**src/rtl/text_pkg.sv**
```systemverilog
// text_pkg: shared geometry, attribute layout and helpers for the text-mode pixel pipeline
// Exports: FONT_W, CHAR_W, COLOUR_W, BLINK_FRAMES, LINE_GFX_MSBS, attribute field positions,
//          PAN_W via pan_width(), cell_t (one latched character) and pattern() (shift pattern).
package text_pkg;
    localparam int FONT_W = 8;
    localparam int CHAR_W = 9;
    localparam int COLOUR_W = 4;
    localparam int BLINK_FRAMES = 16;
    localparam logic [2:0] LINE_GFX_MSBS = 3'b110;
    localparam int ATTR_W = 2 * COLOUR_W;
    localparam int FG_LSB = 0;
    localparam int BG_LSB = COLOUR_W;
    localparam int BLINK_BIT = ATTR_W - 1;

    function automatic int pan_width(input int w);
        return (w > 1) ? $clog2(w) : 1;
    endfunction

    localparam int PAN_W = pan_width(CHAR_W);

    typedef struct packed {
        logic [FONT_W-1:0] font;
        logic [ATTR_W-1:0] attr;
        logic gfx;
        logic cursor;
        logic uline;
    } cell_t;

    // Line-graphics codes repeat the rightmost font bit into the ninth column so box
    // characters join up; narrow cells simply drop the extra column.
    function automatic logic [CHAR_W-1:0] pattern(input cell_t c);
        logic x;
        x = (CHAR_W > FONT_W) && c.gfx && c.font[0];
        return CHAR_W'({c.font, x} >> (FONT_W + 1 - CHAR_W));
    endfunction
endpackage

```
**src/rtl/text_blink_timer.sv**
```systemverilog
// text_blink_timer: frame counter producing the text and cursor blink phases
// Ports: clk_i, reset_i (async, active high), frame_start_i (frame strobe),
//        blink_enable_i (0 forces both phases on), text_blink_o, cursor_blink_o.
module text_blink_timer
    import text_pkg::*;
#(
    parameter int FRAMES = BLINK_FRAMES
) (
    input  logic clk_i,
    input  logic reset_i,
    input  logic frame_start_i,
    input  logic blink_enable_i,
    output logic text_blink_o,
    output logic cursor_blink_o
);
    localparam int FC_W = pan_width(FRAMES);

    logic [FC_W-1:0] fc_q, fc_d;
    logic text_q, text_d, cur_q, cur_d;
    logic last, half;

    // The cursor toggles at the middle and the end of each text half-period, so it
    // runs at twice the text rate and both phases stay aligned.
    always_comb begin
        last = fc_q == FC_W'(FRAMES - 1);
        half = fc_q == FC_W'(FRAMES / 2 - 1);
        fc_d = fc_q;
        text_d = text_q;
        cur_d = cur_q;
        if (frame_start_i) begin
            fc_d = last ? '0 : fc_q + 1'b1;
            text_d = text_q ^ last;
            cur_d = cur_q ^ (last | half);
        end
    end

    always_ff @(posedge clk_i or posedge reset_i) begin
        if (reset_i) begin
            fc_q <= '0;
            text_q <= 1'b0;
            cur_q <= 1'b0;
        end else begin
            fc_q <= fc_d;
            text_q <= text_d;
            cur_q <= cur_d;
        end
    end

    assign text_blink_o = text_q | ~blink_enable_i;
    assign cursor_blink_o = cur_q | ~blink_enable_i;
endmodule

```
**src/rtl/text_pixel_pipeline.sv**
```systemverilog
// text_pixel_pipeline: serialises font rows into character cells and drives a registered colour index
// Ports: clk_i, reset_i (async, active high); frame_start_i, line_start_i, display_enable_i timing;
//        load_i with font_data_i, attribute_data_i, char_msbs_i, cursor_active_i, underline_active_i
//        fill the one-character hold buffer; extended_bg_colours_i, blink_enable_i, pan_i,
//        overscan_colour_i control rendering; char_req_o asks for the next character,
//        underrun_o is sticky, colour_index_o goes to the RAMDAC.
module text_pixel_pipeline
    import text_pkg::*;
(
    input  logic                clk_i,
    input  logic                reset_i,
    input  logic                frame_start_i,
    input  logic                line_start_i,
    input  logic                display_enable_i,
    input  logic                load_i,
    input  logic [FONT_W-1:0]   font_data_i,
    input  logic [ATTR_W-1:0]   attribute_data_i,
    input  logic [2:0]          char_msbs_i,
    input  logic                cursor_active_i,
    input  logic                underline_active_i,
    input  logic                extended_bg_colours_i,
    input  logic                blink_enable_i,
    input  logic [PAN_W-1:0]    pan_i,
    input  logic [COLOUR_W-1:0] overscan_colour_i,
    output logic                char_req_o,
    output logic                underrun_o,
    output logic [COLOUR_W-1:0] colour_index_o
);
    cell_t in_cell, next_c, hold_q, hold_d, act_q, act_d;
    logic hold_full_q, hold_full_d;
    logic [CHAR_W-1:0] shift_q, shift_d;
    logic [PAN_W-1:0] cnt_q, cnt_d, pan_q, pan_d, pan_eff;
    logic char_req_q, char_req_d, underrun_q, underrun_d;
    logic [COLOUR_W-1:0] colour_q, colour_d, bg_c;
    logic cell_edge, fill, fg_c, text_blink, cursor_blink;

    assign in_cell = '{font: font_data_i, attr: attribute_data_i, gfx: char_msbs_i == LINE_GFX_MSBS,
                       cursor: cursor_active_i, uline: underline_active_i};

    text_blink_timer u_blink (
        .clk_i          (clk_i),
        .reset_i        (reset_i),
        .frame_start_i  (frame_start_i),
        .blink_enable_i (blink_enable_i),
        .text_blink_o   (text_blink),
        .cursor_blink_o (cursor_blink)
    );

    always_comb begin
        cell_edge = line_start_i | (cnt_q == PAN_W'(CHAR_W - 1));
        // A pan arriving with the line strobe must already apply to that line.
        pan_eff = frame_start_i ? pan_i : pan_q;
        fill = load_i | hold_full_q;
        // A load landing on a boundary bypasses the hold buffer entirely.
        next_c = load_i ? in_cell : hold_full_q ? hold_q : '0;
        pan_d = pan_eff;
        hold_d = load_i ? in_cell : hold_q;
        hold_full_d = cell_edge ? 1'b0 : fill;
        act_d = cell_edge ? next_c : act_q;
        shift_d = cell_edge ? pattern(next_c) << (line_start_i ? pan_eff : PAN_W'(0)) : shift_q << 1;
        cnt_d = line_start_i ? pan_eff : cell_edge ? '0 : cnt_q + 1'b1;
        char_req_d = cell_edge & fill;
        underrun_d = underrun_q | (cell_edge & ~fill);
        fg_c = (act_q.cursor & cursor_blink) | act_q.uline |
               (shift_q[CHAR_W-1] & (extended_bg_colours_i | ~act_q.attr[BLINK_BIT] | text_blink));
        bg_c = {act_q.attr[BLINK_BIT] & extended_bg_colours_i, act_q.attr[BLINK_BIT-1:BG_LSB]};
        colour_d = display_enable_i ? (fg_c ? act_q.attr[FG_LSB +: COLOUR_W] : bg_c) : overscan_colour_i;
    end

    always_ff @(posedge clk_i or posedge reset_i) begin
        if (reset_i) begin
            hold_q <= '0;
            hold_full_q <= 1'b0;
            act_q <= '0;
            shift_q <= '0;
            cnt_q <= '0;
            pan_q <= '0;
            char_req_q <= 1'b0;
            underrun_q <= 1'b0;
            colour_q <= '0;
        end else begin
            hold_q <= hold_d;
            hold_full_q <= hold_full_d;
            act_q <= act_d;
            shift_q <= shift_d;
            cnt_q <= cnt_d;
            pan_q <= pan_d;
            char_req_q <= char_req_d;
            underrun_q <= underrun_d;
            colour_q <= colour_d;
        end
    end

    assign char_req_o = char_req_q;
    assign underrun_o = underrun_q;
    assign colour_index_o = colour_q;
endmodule

```
**config.mk**
```make
export PLATFORM = asap7
export DESIGN_NAME = text_pixel_pipeline
export DESIGN_NICKNAME = d
export VERILOG_FILES = /design/src/rtl/text_pkg.sv /design/src/rtl/text_blink_timer.sv /design/src/rtl/text_pixel_pipeline.sv
export SDC_FILE = /design/constraint.sdc
export NUM_CORES = 1
export LEC_CHECK = 0
export BUFFER_PORTS_ARGS = -buffer_cell BUFx2_ASAP7_75t_R
export CAP_MARGIN = 0
export CORE_ASPECT_RATIO = 0.75
export CORE_MARGIN = 1
export CORE_UTILIZATION = 60
export CORNER = BC
export CTS_BUF_LIST = BUFx8_ASAP7_75t_R
export DETAILED_ROUTE_END_ITERATION = 8
export PLACE_DENSITY = 0.82
export SETUP_SLACK_MARGIN = 30.0
export SLEW_MARGIN = 20
export SYNTH_ARGS = -nofsm -noshare
export SYNTH_HDL_FRONTEND = slang
export SYNTH_HIERARCHICAL = 1
export SYNTH_MINIMUM_KEEP_SIZE = 0
export SYNTH_SLANG_ARGS = --single-unit
export TNS_END_PERCENT = 100
```
**constraint.sdc**
```tcl
# times in ps, capacitances in fF
create_clock -name clk_i -period 270 [get_ports clk_i]
set_clock_uncertainty 10 [all_clocks]
set_input_delay 13.5 -clock clk_i [delete_from_list [all_inputs] [get_ports clk_i]]
set_output_delay 13.5 -clock clk_i [all_outputs]
set_load 1 [all_outputs]
```
* Word level (Yosys, flattened, before mapping)
Cells that the tools add are included.
Storage, ports and cells: flip-flop bits (word level) 59, input bits 37, word-level logic and storage cells 57
Operators by class: add/subtract/negate cells 2, equality and inequality tests 4, shift-type cells 1, mux-type cells 11, bitwise gates (word level) 20, reductions and logical operators 1
Operator list (number):
- two-way mux 19 bit | 2
- two-way mux 4 bit | 7
- OR 1 bit | 10
- two-way mux 9 bit | 1
- left shift 9 x 4 -> 9 bit | 1
- adder 4 x 1 -> 4 bit, second input constant | 2
- equality test 4 bit, second input constant | 2
- AND 1 bit | 5
- equality test 4 x 3 -> 1 bit, second input constant | 1
- equality test 3 bit, second input constant | 1
- NOT 1 bit | 3
- bitwise XOR 1 bit | 2
- logical AND 1 bit | 1
- two-way mux 1 bit | 1

* Longest topological paths before layout
Gate-level depths: netlist (run 1).
depth in word-level cells 7, gate-level depth with buffers 8, mapped depth without buffers 7

* Cells and area by module
The synthesis (run 1) kept the hierarchy.
By module, submodules not included:
- text_pixel_pipeline | times used 1, cells an instance 284, area each 41.743 sq um, sequential area each 20.091 sq um
- text_blink_timer | times used 1, cells an instance 23, area each 3.995 sq um, sequential area each 2.274 sq um

* Least setup slack after synthesis (run 1)
No wires, ideal clock.
path type register -> register, from register hold_full_q, to register shift_q[8], library setup time 15.3 ps, arrival 180.0 ps, required time 244.7 ps, path slack 64.7 ps, stages on the path, launching flop included 7, path buffers 0, period minus slack after synthesis 205.3 ps, cell sequence DFFASRHQNx1 > NOR2x2 > AOI22x1 > OR4x1 > OA33x2 > AND3x1 > AOI22x1
On the way: word-level cells in the longest chain between the ends 5
RTL lines:
- from (decl) | line text_pixel_pipeline.sv:30 | logic hold_full_q, hold_full_d;
- from (signal assigned) | line text_pixel_pipeline.sv:83 | hold_full_q <= hold_full_d;
- two-way mux 19 bit * (2 in a row) | line text_pixel_pipeline.sv:55 | next_c = load_i ? in_cell : hold_full_q ? hold_q : '0;
- logical AND 1 bit | line text_pkg.sv:33 | x = (CHAR_W > FONT_W) && c.gfx && c.font[0];
- left shift 9 x 4 -> 9 bit * | line text_pixel_pipeline.sv:60 | shift_d = cell_edge ? pattern(next_c) << (line_start_i ? pan_eff : PAN_W'(0)) : shift_q << 1;
- two-way mux 9 bit * | line text_pixel_pipeline.sv:60
- via shift_d[8] | line text_pixel_pipeline.sv:31 | logic [CHAR_W-1:0] shift_q, shift_d;
- to (signal assigned) | line text_pixel_pipeline.sv:85 | shift_q <= shift_d;
- to (decl) | line text_pixel_pipeline.sv:31
The timed path passes the listed nets; every way through them passes the cells marked *. A chain may end at the register's enable or synchronous reset.

* Worst setup path in the final report (run 1)
from register u_blink.text_q, to register colour_q[3] (netlist: colour_index_o[3])
On the way: word-level cells in the longest chain between the ends 6
RTL lines:
- from (decl) | line text_blink_timer.sv:19 | logic text_q, text_d, cur_q, cur_d;
- from (signal assigned) | line text_blink_timer.sv:44 | text_q <= text_d;
- OR 1 bit | line text_blink_timer.sv:49 | assign text_blink_o = text_q | ~blink_enable_i;
- via text_blink | line text_pixel_pipeline.sv:35 | logic cell_edge, fill, fg_c, text_blink, cursor_blink;
- OR 1 bit | line text_pixel_pipeline.sv:65 | (shift_q[CHAR_W-1] & (extended_bg_colours_i | ~act_q.attr[BLINK_BIT] | text_blink));
- AND 1 bit | line text_pixel_pipeline.sv:65
- OR 1 bit | line text_pixel_pipeline.sv:64 | fg_c = (act_q.cursor & cursor_blink) | act_q.uline |
- two-way mux 4 bit (2 in a row) | line text_pixel_pipeline.sv:67 | colour_d = display_enable_i ? (fg_c ? act_q.attr[FG_LSB +: COLOUR_W] : bg_c) : overscan_colour_i;
- via colour_d[3] | line text_pixel_pipeline.sv:34 | logic [COLOUR_W-1:0] colour_q, colour_d, bg_c;
- to (signal assigned) | line text_pixel_pipeline.sv:90 | colour_q <= colour_d;
- to (decl) | line text_pixel_pipeline.sv:34
The timed path passes the listed nets, and every way through them passes these cells.

==> results of run 1 <==
-- layer usage --
layer / routed length (µm) / track usage [%] / part of all wire [%] / up-vias
M7: 0 / 0 / 0 / -
M6: 0 / 0 / 0 / 0
M5: 26 / 2.83 / 3.0 / 0
M4: 113 / 3.22 / 13 / 35
M3: 425 / 19.6 / 49 / 277
M2: 303 / 22.8 / 35 / 1895
M1: - / - / - / 1318
-- state kept, by name, summed over array words and instances (netlist names), 4 cells and up --
register / flops
act_q: 10
cnt_q: 4
colour_index_o: 4
hold_q: 19
pan_q: 4
shift_q: 9
u_blink/fc_q: 4
-- logic make-up after synthesis --
kind of cell	share of synthesized area (%)
flops	48.9
buf+inv	7.27
xor+xnor	2.10
compound gates	25.0
simple gates	16.5
other cells	0.191
-- synth_stat cells, drive strengths merged, types with 2 or more instances --
| library cell | n |
|---|---|
| AOI21 | 2 |
| XOR2 | 2 |
| OA33 | 2 |
| DFFASRHQN | 59 |
| NOR2 | 14 |
| TIEHI | 2 |
| INV | 43 |
| AOI22 | 5 |
| BUF | 15 |
| AND4 | 2 |
| OA211 | 16 |
| AND2 | 8 |
| AO211 | 2 |
| AND3 | 3 |
| OAI22 | 2 |
| AO21 | 28 |
| AO22 | 3 |
| AOI211 | 2 |
| OA21 | 24 |
| XNOR2 | 4 |
| NAND2 | 34 |
| OR4 | 3 |
| OAI21 | 6 |
| AO221 | 5 |
| OR3 | 12 |
| OR2 | 5 |
-- metrics by stage --
step / power (µW) / util [%] / std cells / area [µm²] / hold slack (ps)
after global routing: 983 / 80.3 / 532 / 58.8 / 2.30
after CTS: 953 / 80.3 / 532 / 58.8 / 2.57
after detailed placement: 628 / 70.7 / 449 / 51.8 / 13.6
after floorplan: 596 / - / 364 / 48.2 / 1.12
after global placement: 624 / 70.7 / 449 / 51.8 / 13.5
final: 957 / 80.3 / 532 / 58.8 / 3.01
-- worst max-delay path, stage by stage, from the launching register on --
cell         delay, ps
DFFASRHQNx1         46
NAND2x1              8
OR3x1               21
AO221x1             37
OR3x1               25
OA211x2             26
INVx1                7
OA21x2              15
BUFx2               12
-- cell type report --
type | instances | area [µm²] | area share [%]
sequential | 59 | 22.4 | 38.0
multi-input combinational | 188 | 20.0 | 33.9
timing repair buffer | 113 | 8.30 | 14.1
tie | 59 | 2.58 | 4.39
inverter | 43 | 1.91 | 3.25
clock buffer | 10 | 1.75 | 2.97
tap | 54 | 1.57 | 2.68
clock inverter | 6 | 0.379 | 0.645
-- worst max path at each step --
stage / end / slack, ps / depth (start not counted)
finish: colour_index_o[3] / 49 / 8
global route: colour_index_o[3] / 44 / 8
CTS: colour_index_o[3] / 50 / 8
detailed placement: shift_q[8] / 45 / 7
global placement: shift_q[8] / 48 / 7
floorplan: shift_q[8] / 65 / 6
-- where the power goes --
group / internal, µW / switching (µW) / leakage, µW / total (µW)
logic: 143 / 120 / 0.0194 / 263
clock network: 175 / 131 / 0.00175 / 305
registers: 344 / 43.7 / 0.00687 / 388
==> results_dict.tcl, run 1 <==
set metrics [dict create \
    ys_ff_latch 59 \
    slew_violations 0 \
    grt_pass1_vias 3248 \
    cts_tree "built" \
    finalCriticalPeriod_ps 221 \
    drt_iter0_markers 110 \
    grt_max_degree 54 \
    relSlewSlack_pct 60.2 \
    maxClockFrequency_ghz 4.53 \
    synth_top_cell_by_area "DFFASRHQNx1" \
    synthCells 307 \
    timing.rr.end "colour_index_o[3]" \
    num_vias 3525 \
    holdBufCountCts 67 \
    synth.area.top_cells "DFFASRHQNx1, NAND2x1, AO21x1, OA21x2, OA211x2" \
    finalHoldViolCount 0 \
    clkSinkCount 59 \
    path_class "flop to flop" \
    synth_top_area_share_pct 48.9 \
    async_flop_share_pct 100 \
    grt_pass1_wl_mm 1.47 \
    worstSetupEndpointType "flop" \
    num_rows 27 \
    cp.arrival_ps 237 \
    worstHoldPathType "input pin to flop" \
    dp_slack_ps 45.2 \
    dieHeight_um 9.56 \
    status "completed" \
    routed_wl_um 869 \
    worstSetupStartpointType "flop" \
    grtUsageTotal_pct 9.89 \
    layout_commonest_cell "BUFx2" \
    io_pins 43 \
    synth.distinct_cells 39 \
    ir_drop_mv 5.22 \
    rsz0062_at_grt "false" \
    die_w_um 12.1 \
    cp.required_ps 286 \
    via_per_inst 6.63 \
    root_buffer "BUFx8" \
    min_from "attribute_data_i[7]" \
    path_clk_slew_ps 12 \
    worst_slack_ps 49.1 \
    design.core.area_um2 73.2 \
    final_cell_mix "BUFx2, DFFASRHQNx1, TIEHIx1" \
    worstRegToRegCells 8 \
    synth_area_per_cell_um2 0.149 \
    min_to "hold_q[10]" \
    drive_above_1_share_pct 41.0 \
    drv_cap 0 \
    cts_buffers 9 \
    p_leak_uw 0.0280 \
    htreeDepth 3 \
    yosysSeqAreaShare_pct 48.9 \
    yosys_warnings 33 \
    min_path_cells 4 \
    final.setup.tns_ps 0 \
    grt_overflow 0 \
    rr_startpoint "u_blink/text_q" \
    numPortBuffers 42 \
    fill_cells 354 \
    tightest_slew_ps 127 \
    initial_core_util_pct 62.5 \
    synth.cell_area_um2 45.7 \
    critPathMaxFanout 8 \
    powerDensity_nw_per_um2 16300 \
    ctsResizeCount 0 \
    drc 0 \
    post-dp-hpwl_um 586 \
    insertion_delay_ps 40 \
    clock_path_buffers 2 \
    fin_crit_sh_pct 81.8 \
    die_area_um2 116 \
    wire_per_inst_um 1.63 \
    ys.flop_type "DFFASRHQNx1" \
    rrSetupSlack_ps 49 \
    worstSetupStartpoint "u_blink/text_q" \
    drt_first_pass_iters 4 \
    areaGrowthSynthToFinish_pct 28.6 \
    place_congestion 0.549 \
    setup_violations 0 \
    ant_nets 0 \
    fin_nets 510 \
    cts_setup_buffers 0 \
    n_antenna_cell 0 \
]
Note: power is estimated with default switching activity, not from simulation.
==> run 2: changes to the inputs <==
- ABC_AREA: default -> 1
- CORE_UTILIZATION: 60 -> 54
- PLACE_DENSITY: 0.82 -> 0.78
- clock period: 270 -> 200 ps (I/O delays scaled with it)
==> results_dict.tcl, run 2 <==
set metrics [dict create \
    synthCells 309 \
    cp.required_ps 216 \
    synth_top_area_share_pct 47.7 \
    post-dp-hpwl_um 591 \
    path_class "flop to flop" \
    slew_violations 0 \
    worst_path_max_delay_cell "DFFASRHQNx1" \
    synth_compound_area_share_pct 20.5 \
    critPathMaxFanout 4 \
    path_depth 7 \
    timing.hold.ws_ps 0.754 \
    io_pins 43 \
    routed_wl_um 892 \
    areaGrowthSynthToFinish_pct 36.1 \
    clkSinkCount 59 \
    setup_violations 0 \
    maxClockFrequency_ghz 5.34 \
    place_congestion 0.541 \
    drt_iter0_markers 68 \
    layout_commonest_cell "BUFx2" \
    numPortBuffers 42 \
    cpLargestDelayFamily "compound AO/OA/AOI/OAI gates" \
    worstSetupEndpointType "flop" \
    path_clk_slew_ps 12 \
    synth.cell_area_um2 46.9 \
    powerDensity_nw_per_um2 21500 \
    grt_max_degree 54 \
    synthTopCellsByCount "DFFASRHQNx1, INVx1, OAI21x1" \
    grtUsageTotal_pct 9.16 \
    drv_cap 0 \
    tightest_slew_ps 124 \
    drt_first_pass_iters 4 \
    ys_ff_latch 59 \
    status "completed" \
    fin_crit_sh_pct 93.7 \
    ant_nets 0 \
    design.core.area_um2 83.7 \
    ys.flop_type "DFFASRHQNx1" \
    crit_top_cell "NAND2x2" \
    slowest_delay_ps 52 \
    finalCriticalPeriod_ps 187 \
    die_w_um 12.8 \
    insertion_delay_ps 40 \
    num_rows 29 \
    worstSetupStartpoint "hold_full_q" \
    synth_adder_area_share_pct 0 \
    p_leak_uw 0.0309 \
    largest_reg_flops 19 \
    path_cells "NAND2x2 -> OAI21x1 -> INVx1 -> NAND2x1 -> AO21x2 -> OA21x2 -> NAND2x2" \
    final_cell_mix "BUFx2, DFFASRHQNx1, TIEHIx1" \
    m2_length_um 334 \
    cts_buffers 9 \
    async_flop_share_pct 100 \
    cts_tree "built" \
    rsz0062_at_grt "true" \
    fill_cells 402 \
    worstHoldPathType "input pin to flop" \
    synth.distinct_cells 33 \
    wire_per_inst_um 1.54 \
    grt_pass1_wl_mm 1.52 \
    largest_register "hold_q" \
    fin_nets 553 \
    n_antenna_cell 0 \
    timing.rr.end "shift_q[5]" \
    rrSetupSlack_ps 13 \
    synth.area.top_cells "DFFASRHQNx1, OAI21x1, NOR2x1, AO21x1, NAND2x1" \
    synth_most_common_cell "DFFASRHQNx1" \
    ir_drop_mv 9.53 \
    htreeDepth 3 \
    m4WireLength_um 81 \
    cp.buffers_inverters 1 \
    regArea_um2 22.4 \
    synth_area_per_cell_um2 0.152 \
    worstSetupStartpointType "flop" \
    die_area_um2 129 \
    finalHoldViolCount 0 \
    worstRegToRegCells 7 \
    grt_overflow 0 \
    yosysSeqAreaShare_pct 47.7 \
    relSlewSlack_pct 61.4 \
    reg_top3 "hold_q x19, act_q x10, shift_q x9" \
    routed.top_layer "M5" \
    clock_path_buffers 2 \
    synth_comb_area_leader "simple AND/OR/NAND/NOR gates" \
    cp.arrival_ps 203 \
    num_vias 3436 \
    final.setup.tns_ps 0 \
    initial_core_util_pct 56.0 \
    cp-endpoint "shift_q[5]" \
    drc 0 \
    via_per_inst 5.93 \
    rr_startpoint "hold_full_q" \
    dr_wl_m3_um 446 \
    grt_pass1_vias 3332 \
    drive_above_1_share_pct 43.0 \
    dieHeight_um 10.1 \
    synth_top_cell_by_area "DFFASRHQNx1" \
    final_util_pct 76.2 \
    yosys_warnings 33 \
    synth-xor-area-share_pct 2.08 \
    multi_input_area_um2 21.3 \
    synthSimpleGateAreaFrac_pct 22.7 \
    root_buffer "BUFx8" \
]
==> run 2: cell count changes after synthesis, sizes merged, moves of 5 or more <==
cell   change
OR3       -10
NAND3      +8
AND2       +5
AOI22      -5
OA211     -16
OAI21     +25
AO22       +7
AO221      -5
AOI21     +11
OA21      -18
NOR2      +19
==> run 2: area by class of cell <==
class	instances	share of cell area, %
Sequential cell	59	35.0
Multi-Input combinational cell	195	33.3
Timing Repair Buffer	150	17.7
Tie cell	59	4.04
Inverter	42	3.34
Tap cell	58	2.65
Clock buffer	9	2.47
Clock inverter	7	1.46
==> run 2: repair_timing <==
action,4_1_cts,5_1_grt
pin swaps,5,5
setup buffers,3,1
gates resized for setup,2,1
hold buffers,95,0
setup endpoints to repair,21,12
endpoints found under the hold margin,63,0
==> run 2: layer usage <==
| metal | vias up | global-route usage (%) |
|---|---|---|
| M1 | 1341 | - |
| M2 | 1869 | 21.3 |
| M3 | 193 | 18.0 |
| M4 | 33 | 2.71 |
| M5 | 0 | 2.96 |
| M6 | 0 | 0 |
| M7 | - | 0 |
==> run 2: power by group <==
group	switching (µW)	internal (µW)
Clock	214	231
Combinational	226	198
Sequential	52.3	450
Total	492	879
==> run 2: logic make-up after synthesis <==
kind of cell | count (synthesis)
buffers and inverters | 53
AO/OA/AOI/OAI | 88
other | 2
AND/OR/NAND/NOR | 101
XOR/XNOR | 6
flip-flops | 59
==> run 2: metrics by stage <==
step | setup slack, ps | std cells | cell area (µm²) | total power (µW)
floorplan | 12.2 | 366 | 49.4 | 821
global placement | 15.6 | 464 | 53.9 | 869
detailed placement | 14.0 | 464 | 53.9 | 874
CTS | 14.3 | 578 | 63.7 | 1370
global route | 8.64 | 579 | 63.8 | 1410
finish | 12.7 | 579 | 63.8 | 1370
==> run 2: how the worst min path moves through the flow <==
stage	start	to	slack, ps	cells after the start
detailed placement	reset_i	u_blink/text_q	10	2
global placement	reset_i	u_blink/text_q	10	2
CTS	line_start_i	cnt_q[2]	0.06	4
floorplan	reset_i	u_blink/cur_q	-2	1
finish	char_msbs_i[1]	hold_q[2]	0.8	5
global route	line_start_i	cnt_q[2]	2	4
==> run 2: worst reg2reg max path: cells and delay by family (launching register included) <==
kind	cells	stage delay, ps
AOI/OAI and AO/OA	3	61
DFF	1	52
and+or+nand+nor	3	37
buffers and inverters	1	13
==> run 3: changes to the inputs <==
- ABC_AREA: 1 -> default
- SLEW_MARGIN: 20 -> default
==> results_dict.tcl, run 3 (synthesized netlist as in run 1, its figures left out) <==
set metrics [dict create \
    drt_first_pass_iters 4 \
    tightest_slew_ps 92.6 \
    worst_path_max_delay_cell "DFFASRHQNx1" \
    relSlewSlack_pct 71.1 \
    slew_violations 0 \
    final.setup.tns_ps 0 \
    multi_input_area_um2 20.2 \
    num_vias 3600 \
    post-dp-hpwl_um 630 \
    drv_cap 0 \
    num_rows 29 \
    design.core.area_um2 82.9 \
    place_congestion 0.555 \
    n_antenna_cell 0 \
    dieHeight_um 9.97 \
    powerDensity_nw_per_um2 21300 \
    rrSetupSlack_ps 2 \
    clkSinkCount 59 \
    final_cell_mix "BUFx2, DFFASRHQNx1, TIEHIx1" \
    rsz0062_at_grt "true" \
    via_per_inst 6.26 \
    fin_nets 550 \
    clock_path_buffers 2 \
    setup_violations 0 \
    finalCriticalPeriod_ps 198 \
    fin_crit_sh_pct 99.1 \
    areaGrowthSynthToFinish_pct 36.8 \
    p_leak_uw 0.0313 \
    path_cells "OR3x1 -> AO221x1 -> OA21x2 -> OA33x2 -> AND3x1 -> AOI22x1" \
    io_pins 43 \
    die_area_um2 126 \
    grt_pass1_vias 3487 \
    path_class "flop to flop" \
    worstSetupEndpointType "flop" \
    finalHoldViolCount 0 \
    initial_core_util_pct 55.2 \
    final_cell_count_no_fill 575 \
    reg_top3 "hold_q x19, act_q x10, shift_q x9" \
    largest_reg_flops 19 \
    numPortBuffers 42 \
    cts_buffers 9 \
    drive_above_1_share_pct 45.6 \
    maxClockFrequency_ghz 5.05 \
    htreeDepth 3 \
    die_w_um 12.6 \
    grt_pass1_wl_mm 1.55 \
    grt_max_degree 23 \
    status "completed" \
    ir_drop_mv 8.63 \
    critPathMaxFanout 5 \
    slowest_delay_ps 57 \
    cp.required_ps 215 \
    placed_cells 470 \
    cts_tree "built" \
    routed_wl_um 922 \
    cp.arrival_ps 213 \
    layout_commonest_cell "BUFx2" \
    drt_iter0_markers 115 \
    path_clk_slew_ps 11 \
    worstSetupStartpointType "flop" \
    largest_register "hold_q" \
    wire_per_inst_um 1.60 \
    grtUsageTotal_pct 9.49 \
    insertion_delay_ps 40 \
    regArea_um2 22.4 \
    root_buffer "BUFx8" \
    drc 0 \
    worstHoldPathType "input pin to flop" \
    fill_cells 388 \
    grt_overflow 0 \
    ant_nets 0 \
]
[run 3: changes by cell type in the layout (fill, tap and decap cells not counted), sizes merged, moves of 7 or more]
cell,before,now
AO22,10,3
AOI21,13,3
NAND3,8,0
NOR2,33,14
OA21,6,24
OA211,0,16
OAI21,31,6
OR3,2,12
[run 3: layout make-up]
cell class,instances,area share (%)
Tap cell,58,2.70
Clock inverter,5,0.583
Tie cell,59,4.12
Clock buffer,10,2.80
Timing Repair Buffer,152,18.7
Inverter,43,3.08
Sequential cell,59,35.7
Multi-Input combinational cell,189,32.3
[run 3: report_power, final]
part / switching (µW) / internal (µW)
Sequential: 48.9 / 464
Combinational: 180 / 225
Clock: 178 / 237
[run 3: worst paths after layout]
check,start,endpoint,depth (start not counted)
hold / removal,font_data_i[3],hold_q[14],4
setup reg to reg,hold_full_q,shift_q[8],6
min in group asynchronous,reset_i,u_blink/fc_q[3],6
setup / recovery,hold_full_q,shift_q[8],6
hold reg to reg,shift_q[2],shift_q[3],1
max in group asynchronous,reset_i,colour_index_o[1],6
[run 3: critical path: cells and delay by family, from the launching register on]
family | cells | cell delay (ps)
flops | 1 | 57
compound gates | 4 | 73
simple gates | 2 | 42
[run 3: repair_timing]
| action | in CTS | in global routing |
|---|---|---|
| setup buffers | 8 | 0 |
| hold endpoints to repair | 49 | 1 |
| gates cloned | 1 | 0 |
| pin swaps | 12 | 6 |
| gates resized for setup | 1 | 4 |
| hold buffers | 80 | 1 |
| setup endpoints to repair | 23 | 23 |
[run 3: per-layer routing]
metal  wire length [µm]  up-vias  track usage [%]  share of wire, %
M7                    0        -                0                 0
M6                    0        0                0                 0
M5                   28        0             2.74               3.0
M4                  100       34             3.21                11
M3                  450      236             19.1                49
M2                  342     1931             21.4                37
M1                    -     1399                -                 -
[run 3: stage by stage]
step	power [µW]	hold WS [ps]	utilization [%]	setup WS, ps	area [µm²]
floorplan	807	-2.38	-	-2.01	48.3
global placement	862	10.1	64.7	0.567	53.6
detailed placement	868	9.95	64.7	-2.22	53.6
CTS	1330	0.0571	75.3	1.60	62.4
global route	1370	0.129	75.5	-0.915	62.6
finish	1330	0.461	75.5	1.89	62.6
